**src/rtl/alu_operand_entry_pkg.sv**
```systemverilog
// alu_operand_entry_pkg: shared state encoding and widths for operand entry
package alu_operand_entry_pkg;
  localparam int OPND_W = 6;
  localparam int OP_W = 3;
  typedef enum logic [1:0] {
    ENTER_A = 2'd0,
    ENTER_B = 2'd1,
    ENTER_OP = 2'd2,
    SHOW = 2'd3
  } state_t;
endpackage

```
**src/rtl/alu_operand_entry_button_debouncer.sv**
```systemverilog
// button_debouncer: two-flop synchroniser, counter debouncer and one-cycle press pulse
module button_debouncer #(
  parameter int DEBOUNCE_CYCLES = 1000000,
  parameter int CNT_W = 20
) (
  input logic clk_100MHz,
  input logic rst_n,
  input logic btn_raw,
  output logic level,
  output logic press
);
  logic s1, s2, db, db_q;
  logic [CNT_W-1:0] cnt;
  always_ff @(posedge clk_100MHz or negedge rst_n)
    if (!rst_n) begin
      s1 <= 1'b0;
      s2 <= 1'b0;
      db <= 1'b0;
      db_q <= 1'b0;
      cnt <= '0;
    end else begin
      s1 <= btn_raw;
      s2 <= s1;
      db_q <= db;
      if (s2 == db) cnt <= '0;
      else if (cnt == CNT_W'(DEBOUNCE_CYCLES - 1)) begin
        db <= s2;
        cnt <= '0;
      end else cnt <= cnt + CNT_W'(1);
    end
  assign level = db;
  assign press = db & ~db_q;
endmodule

```
**src/rtl/alu_operand_entry.sv**
```systemverilog
// alu_operand_entry: button-driven entry of ALU operands a, b and opcode op
module alu_operand_entry
  import alu_operand_entry_pkg::*;
#(
  parameter int DEBOUNCE_CYCLES = 1000000,
  parameter int CNT_W = 20
) (
  input logic clk_100MHz,
  input logic rst_n,
  input logic [OPND_W-1:0] sw,
  input logic [OP_W-1:0] sw_op,
  input logic btn_enter,
  input logic btn_clear,
  output logic [OPND_W-1:0] a,
  output logic [OPND_W-1:0] b,
  output logic [OP_W-1:0] op,
  output logic [1:0] stage,
  output logic ready
);
  state_t state, state_d;
  logic ent_p, clr_p, unused_ent_lvl, unused_clr_lvl;
  button_debouncer #(.DEBOUNCE_CYCLES(DEBOUNCE_CYCLES), .CNT_W(CNT_W)) u_ent (
    .clk_100MHz(clk_100MHz),
    .rst_n(rst_n),
    .btn_raw(btn_enter),
    .level(unused_ent_lvl),
    .press(ent_p)
  );
  button_debouncer #(.DEBOUNCE_CYCLES(DEBOUNCE_CYCLES), .CNT_W(CNT_W)) u_clr (
    .clk_100MHz(clk_100MHz),
    .rst_n(rst_n),
    .btn_raw(btn_clear),
    .level(unused_clr_lvl),
    .press(clr_p)
  );
  // SHOW + 1 wraps to ENTER_A; clear overrides a coincident enter
  always_comb state_d = clr_p ? ENTER_A : ent_p ? state_t'(state + 2'd1) : state;
  always_ff @(posedge clk_100MHz or negedge rst_n)
    if (!rst_n) begin
      state <= ENTER_A;
      ready <= 1'b0;
      a <= '0;
      b <= '0;
      op <= '0;
    end else begin
      state <= state_d;
      ready <= state_d == SHOW;
      if (clr_p) begin
        a <= '0;
        b <= '0;
        op <= '0;
      end else if (ent_p) begin
        if (state == ENTER_A) a <= sw;
        if (state == ENTER_B) b <= sw;
        if (state == ENTER_OP) op <= sw_op;
      end
    end
  assign stage = state;
endmodule

```
**config.mk**
```make
export PLATFORM = asap7
export DESIGN_NAME = alu_operand_entry
export DESIGN_NICKNAME = d
export VERILOG_FILES = /design/src/rtl/alu_operand_entry_pkg.sv /design/src/rtl/alu_operand_entry_button_debouncer.sv /design/src/rtl/alu_operand_entry.sv
export SDC_FILE = /design/constraint.sdc
export NUM_CORES = 1
export LEC_CHECK = 0
export BUFFER_PORTS_ARGS = -buffer_cell BUFx3_ASAP7_75t_R
export CAP_MARGIN = 15
export CORE_ASPECT_RATIO = 1.5
export CORE_MARGIN = 2
export CORE_UTILIZATION = 53
export CORNER = TC
export DETAILED_ROUTE_END_ITERATION = 12
export GPL_TIMING_DRIVEN = 1
export PLACE_DENSITY = 0.84
export REMOVE_ABC_BUFFERS = 1
export SYNTH_ARGS = -nofsm -noshare
export SYNTH_HDL_FRONTEND = slang
export SYNTH_SLANG_ARGS = --single-unit
```
**constraint.sdc**
```tcl
# times in ps, capacitances in fF
create_clock -name clk_100MHz -period 290 [get_ports clk_100MHz]
set_clock_uncertainty 10 [all_clocks]
set_input_delay 29 -clock clk_100MHz [delete_from_list [all_inputs] [get_ports clk_100MHz]]
set_output_delay 29 -clock clk_100MHz [all_outputs]
set_load 10 [all_outputs]
```
==> qor.txt, run 1 <==
startpoint types -> flip-flop
Die Width -> 11.5 µm
Min Hold Slack -> 0.0796 ps
synth unique cells -> 28
Root Driver -> BUFx4
share of layout cells above drive strength 1 -> 0.354
Psw -> 123 µW
Slew Limit Fails -> 0
Worst R2R Start -> u_clr.cnt[2]$_DFF_PN0_
total wire length -> 831 µm
R2R cell count -> 6
drt first pass iters -> 3
reg2reg end -> u_clr.cnt[14]$_DFF_PN0_
status -> finished with violations
Final Non-Filler Cells -> 532
TritonCTS Buffers -> 9
n_diodes -> 0
register area share after synthesis -> 0.562
Max-slew headroom -> 0.354
Avg Cell Area, Syn -> 0.155 µm²
count of maximum capacitance violations -> 0
CP arrival -> 325 ps
leakage -> 46.5 nW
Post-Place Cells -> 488
# IOs -> 31
Iter 0 DRT Violations -> 136
Die Y -> 15.2 µm
M3 Usage GRT -> 0.126
critical path endpoint category -> flip-flop
part of the power in the clock network -> 0.465
total die area -> 175 µm²
Post-Syn Instances -> 288
maximum clock rate -> 3440 MHz
slowest stage delay, CP -> 63 ps
clock slew at reported path FFs -> 22 ps
WS Path Type -> reg -> reg
Seq cells post-synth -> 66
vias per inst -> 6.02
min-delay worst type -> in -> async
total grt overflow -> 0
final setup violation count -> 1
Comb power frac -> 0.102
Mapped Area -> 44.6 µm²
Slew @ Worst Pin -> 207 ps
H-Tree Depth -> 3
Routed wire per std cell -> 1.56 µm
Worst EP required -> 324 ps
endpoints failing hold -> 0
clk sinks -> 66
Final #Nets -> 460
first-pass GRT wire length -> 1370 µm
CP max-delay cell -> DFFASRHQNx1
CP Max Fanout -> 5
Power Internal -> 236 µW
M2 usage -> 0.120
min Tclk post-route -> 291 ps
layout overhead on the synthesized area -> 30.9%
Seq pwr share -> 0.434
CTS tree -> built
cell area power density -> 6160 nW/µm²
top_reg_cell synth -> DFFASRHQNx1
unrepaired setup endpoints after global routing -> yes
routability cong. -> 0.557
Top Usage Layer GRT -> M3
final setup margin -> -1.03 ps
Sw Share -> 0.343
antenna-violating nets left -> 0
Clk Latency, worst-skew pair -> 63 ps
Port Buf Inserts -> 30
pin count of the biggest net entering global routing -> 67
failing checks -> setup timing
M4 Use GR -> 0.0126
Residual DRC -> 0
Rows -> 40
async set-or-reset flop fraction in the synthesized netlist -> 1.00
vias in the first global route -> 3009
total negative slack -> -1.03 ps
crit path cell chain -> OR5x2 > OR3x2 > BUFx6f > OR3x1 > NAND2x1 > AND3x1
Total GRT Usage -> 0.0590
YS warnings -> 1
core area -> 79.9 µm²
placed wire-length estimate -> 584 µm
effective utilization at floorplan -> 0.558
CTS Buffer Depth -> 2
crit share post-route -> 1.00
VDD IR max -> 2230 µV
final design utilization -> 0.730
Vias -> 3205
FF-to-FF setup slack -> -1 ps
==> critical path, delay by kind of cell (launching register included) <==
kind	cells	cell delay (ps)
DFF	1	62
buffers and inverters	1	23
and+or+nand+nor	5	177
==> Yosys cell counts, types with 2 or more instances <==
master	number	area (µm²)
AND2x2	6	0.525
AND3x1	33	2.89
AND4x1	2	0.204
AO21x1	15	1.31
AOI21x1	3	0.350
BUFx2	7	0.510
DFFASRHQNx1	66	25.0
INVx1	34	1.49
NAND2x1	35	3.06
NOR2x1	3	0.262
OA211x2	17	1.98
OA21x2	3	0.306
OAI21x1	5	0.583
OR2x2	14	1.22
OR3x1	16	1.40
OR3x2	2	0.204
OR4x1	10	1.02
OR5x1	2	0.233
XOR2x2	6	0.962
==> layout by cell type (no fill, tap or decap), types with 6 or more instances in the layout <==
cell type and count:
AND2x2 6, AND3x1 33, AO21x1 15, BUFx2 24, BUFx3 65, BUFx4 9
DFFASRHQNx1 66, INVx1 34, NAND2x1 35, OA211x2 17, OR2x2 14, OR3x1 16
OR4x1 10, TIEHIx1 66, XOR2x2 6
==> cell type report <==
type	count	area [µm²]
fillers	360	21.6
well taps	80	2.33
inverters	34	1.49
multi-input cells	179	17.4
clock inverters	7	0.539
tie cells	66	2.89
flip-flops and latches	66	25.0
clock buffers	9	0.919
repair buffers	91	7.73
==> worst max path at each step <==
stage                            from                      end  slack (ps)
2_1_floorplan  u_ent.cnt[0]$_DFF_PN0_  u_ent.cnt[18]$_DFF_PN0_         -41
3_3_place_gp   u_clr.cnt[0]$_DFF_PN0_  u_clr.cnt[19]$_DFF_PN0_           4
3_5_place_dp   u_clr.cnt[0]$_DFF_PN0_  u_clr.cnt[19]$_DFF_PN0_          -1
4_1_cts        u_clr.cnt[0]$_DFF_PN0_  u_clr.cnt[19]$_DFF_PN0_        -0.5
5_1_grt        u_clr.cnt[1]$_DFF_PN0_  u_clr.cnt[14]$_DFF_PN0_          -5
6_report       u_clr.cnt[2]$_DFF_PN0_  u_clr.cnt[14]$_DFF_PN0_          -1
==> power groups by stage <==
stage | Sequential [mW] | Combinational, mW | Clock (mW)
after floorplan | 0.162 | 0.0138 | 0
after global placement | 0.161 | 0.0288 | 0
after detailed placement | 0.161 | 0.0292 | 0
after CTS | 0.156 | 0.0331 | 0.168
after global routing | 0.156 | 0.0386 | 0.177
final | 0.156 | 0.0365 | 0.167
==> sequential cells by signal, summed over array words and instances, names as in the netlist <==
signal,count
u_ent.level,1
u_ent.s1,1
a,6
u_clr.s2,1
u_clr.level,1
stage,2
b,6
u_clr.cnt,20
op,3
u_ent.s2,1
u_clr.db_q,1
u_ent.cnt,20
ready,1
u_ent.db_q,1
u_clr.s1,1
==> timing repair <==
| action | in CTS | in global routing |
|---|---|---|
| gates resized for setup | 0 | 0 |
| hold endpoints to repair | 83 | 11 |
| setup buffers | 0 | 4 |
| hold buffers | 17 | 7 |
| setup endpoints to repair | 2 | 5 |
| pin swaps | 1 | 8 |
==> cells by family after synthesis <==
| kind of cell | count (synthesis) | synth area share |
|---|---|---|
| and+or+nand+nor | 130 | 0.267 |
| buffers and inverters | 42 | 0.0468 |
| AOI/OAI and AO/OA | 43 | 0.102 |
| DFF | 66 | 0.562 |
| xor gates and xnor gates | 6 | 0.0216 |
| other | 1 | 0.000982 |
==> stage by stage <==
stage	instance area (µm²)	setup WS (ps)	power (mW)
2_1_floorplan	46.8	-40.8	0.176
3_3_place_gp	54.7	3.93	0.189
3_5_place_dp	54.7	-1.35	0.190
4_1_cts	57.4	-0.493	0.357
5_1_grt	58.3	-5.36	0.372
6_report	58.3	-1.03	0.359
==> per-layer routing <==
| layer | wire length, µm | part of all wire | vias up |
|---|---|---|---|
| M1 | - | - | 1227 |
| M2 | 278 | 0.33 | 1770 |
| M3 | 460 | 0.55 | 177 |
| M4 | 61 | 0.073 | 31 |
| M5 | 31 | 0.037 | 0 |
| M6 | 0 | 0 | 0 |
| M7 | 0 | 0 | - |
(Power assumes the default switching activity.)
==> run 2, diff against run 1 <==
Settings changed: PLACE_DENSITY 0.84 to 0.77.
==> run 2 against run 1 <==
Against the previous run: non-clock buffer count is 3 lower; routed wire length decreased by 2.6%; final area grew 0.70%; count of clock-buffer cells in the layout grew 5; cell count decreased by 0.56%; via count fell by 1.9%; die area did not move; sequential power barely moved; the run ends with hold timing, setup timing unresolved.
==> qor.txt, run 2 (same netlist as run 1, synthesis figures left out) <==
status -> finished with violations
failing checks -> hold timing, setup timing
WS Path Type -> reg -> reg
CP Max Fanout -> 5 (unchanged)
min Tclk post-route -> 295 ps (+4.00 ps)
TritonCTS Buffers -> 9 (unchanged)
min-delay worst type -> in -> async
layout overhead on the synthesized area -> 31.8%
total negative slack -> -12.1 ps (-11.1 ps)
delay-heaviest family, CP -> simple AND/OR/NAND/NOR gates
effective utilization at floorplan -> 0.558 (unchanged)
leakage -> 47.6 nW (+2.3%)
Total GRT Usage -> 0.0584 (-0.000673)
endpoints failing hold -> 8 (+8)
clk sinks -> 66 (unchanged)
CTS tree -> built
Worst EP required -> 324 ps (about the same)
CP arrival -> 329 ps (+4 ps)
Die Width -> 11.5 µm (unchanged)
Rows -> 40 (unchanged)
Vias -> 3144 (-1.9%)
final setup violation count -> 3 (+2)
Top Registers -> u_clr.cnt: 20 flops, u_ent.cnt: 20 flops
antenna-violating nets left -> 0 (unchanged)
share of layout cells above drive strength 1 -> 0.350 (-0.00432)
pin count of the biggest net entering global routing -> 67 (unchanged)
M3 WL -> 449 µm (-2.4%)
critical path endpoint category -> flip-flop
CTS Buffer Depth -> 2 (unchanged)
core area -> 79.9 µm² (unchanged)
Final #Nets -> 457 (-0.65%)
startpoint types -> flip-flop
maximum clock rate -> 3390 MHz (-1.4%)
Slew Limit Fails -> 0 (unchanged)
slowest stage delay, CP -> 64 ps (about the same)
H-Tree Depth -> 3 (unchanged)
most common cell after layout, fill and taps aside -> BUFx3
Root Driver -> BUFx4
VDD IR max -> 2620 µV (+18%)
most frequent cells in the layout -> BUFx3 (68), DFFASRHQNx1 (66), TIEHIx1 (66)
DRT M2 WL -> 272 µm (-2.2%)
drt first pass iters -> 3 (unchanged)
vias in the first global route -> 3060 (+1.7%)
Residual DRC -> 0 (unchanged)
Routed wire per std cell -> 1.53 µm (-2.1%)
Max-slew headroom -> 0.307 (-0.0469)
Iter 0 DRT Violations -> 121 (-11%)
WP buf/inv -> 1 (unchanged)
total grt overflow -> 0 (unchanged)
cell area power density -> 7000 nW/µm² (+14%)
total wire length -> 809 µm (-2.6%)
routability cong. -> 0.560 (+0.59%)
vias per inst -> 5.94 (-1.3%)
n_diodes -> 0 (unchanged)
crit share post-route -> 1.02 (+0.0138)
Die Y -> 15.2 µm (unchanged)
M4 wire length -> 56 µm (-8.2%)
Slew @ Worst Pin -> 222 ps (+15.0 ps)
# IOs -> 31 (unchanged)
total die area -> 175 µm² (unchanged)
crit path cell chain -> OR5x2 > OR3x2 > BUFx3 > OR3x1 > NAND2x1 > AND3x1
Min Hold Slack -> -10.9 ps (-11.0 ps)
unrepaired setup endpoints after global routing -> yes
CP max-delay cell -> DFFASRHQNx1
placed wire-length estimate -> 593 µm (+1.4%)
final setup margin -> -5.03 ps (-4.00 ps)
first-pass GRT wire length -> 1360 µm (-0.73%)
clock slew at reported path FFs -> 22 ps (about the same)
CTS resizes -> 0 (unchanged)
count of maximum capacitance violations -> 0 (unchanged)
Clk Latency, worst-skew pair -> 62 ps (about the same)
Port Buf Inserts -> 30 (unchanged)
==> run 2: through the flow <==
step	instance area, µm²	std cells	utilization	setup slack (ps)	total power [mW]
2_1_floorplan	46.8	345	-	-40.8	0.176
3_3_place_gp	55.0	491	0.689	6.45	0.190
3_5_place_dp	55.0	491	0.689	-0.275	0.190
4_1_cts	58.3	524	0.730	-2.47	0.411
5_1_grt	58.7	529	0.735	-12.1	0.423
6_report	58.7	529	0.735	-5.03	0.411
==> run 2: layout make-up <==
| type | count | area, µm² |
|---|---|---|
| Sequential cell | 66 | 25.0 |
| Clock inverter | 2 | 0.160 |
| Multi-Input combinational cell | 179 | 17.4 |
| Tie cell | 66 | 2.89 |
| Tap cell | 80 | 2.33 |
| Clock buffer | 14 | 1.88 |
| Fill cell | 405 | 21.2 |
| Inverter | 34 | 1.49 |
| Timing Repair Buffer | 88 | 7.55 |
==> run 2: final timing paths <==
path / depth (start not counted) / start / slack [ps] / to
worst min register to register: 1 / u_clr.s1$_DFF_PN0_ / 38 / u_clr.s2$_DFF_PN0_
worst max-delay path: 6 / u_clr.cnt[1]$_DFF_PN0_ / -5 / u_clr.cnt[14]$_DFF_PN0_
worst max register to register: 6 / u_clr.cnt[1]$_DFF_PN0_ / -5 / u_clr.cnt[14]$_DFF_PN0_
worst min-delay path: 2 / rst_n / -11 / u_ent.cnt[1]$_DFF_PN0_
max in group asynchronous: 2 / rst_n / 218 / u_ent.cnt[12]$_DFF_PN0_
min in group clk_100MHz: 3 / sw_op[2] / 3 / op[2]$_DFFE_PN0P_
==> run 2: metal layers <==
layer	GRT usage	share of wire	vias up
M6	0	0	0
M5	0.0269	0.038	0
M7	0	0	-
M4	0.0123	0.069	33
M3	0.130	0.56	167
M1	-	-	1221
M2	0.114	0.34	1723
==> run 2: what timing repair did <==
action / in CTS / in global routing
hold buffers: 16 / 2
setup buffers: 1 / 3
endpoints found under the hold margin: 83 / 3
pin swaps: 0 / 5
endpoints found under the setup margin: 3 / 9
==> run 2: worst register-to-register path: stages (launching register included) <==
cell,delay (ps)
DFFASRHQNx1,64
OR5x2,62
OR3x2,43
BUFx3,26
OR3x1,34
NAND2x1,13
AND3x1,26
==> run 2: report_power, final <==
group          internal, mW  switching, mW
Clock                 0.124         0.0956
Sequential            0.154        0.00159
Combinational        0.0147         0.0201
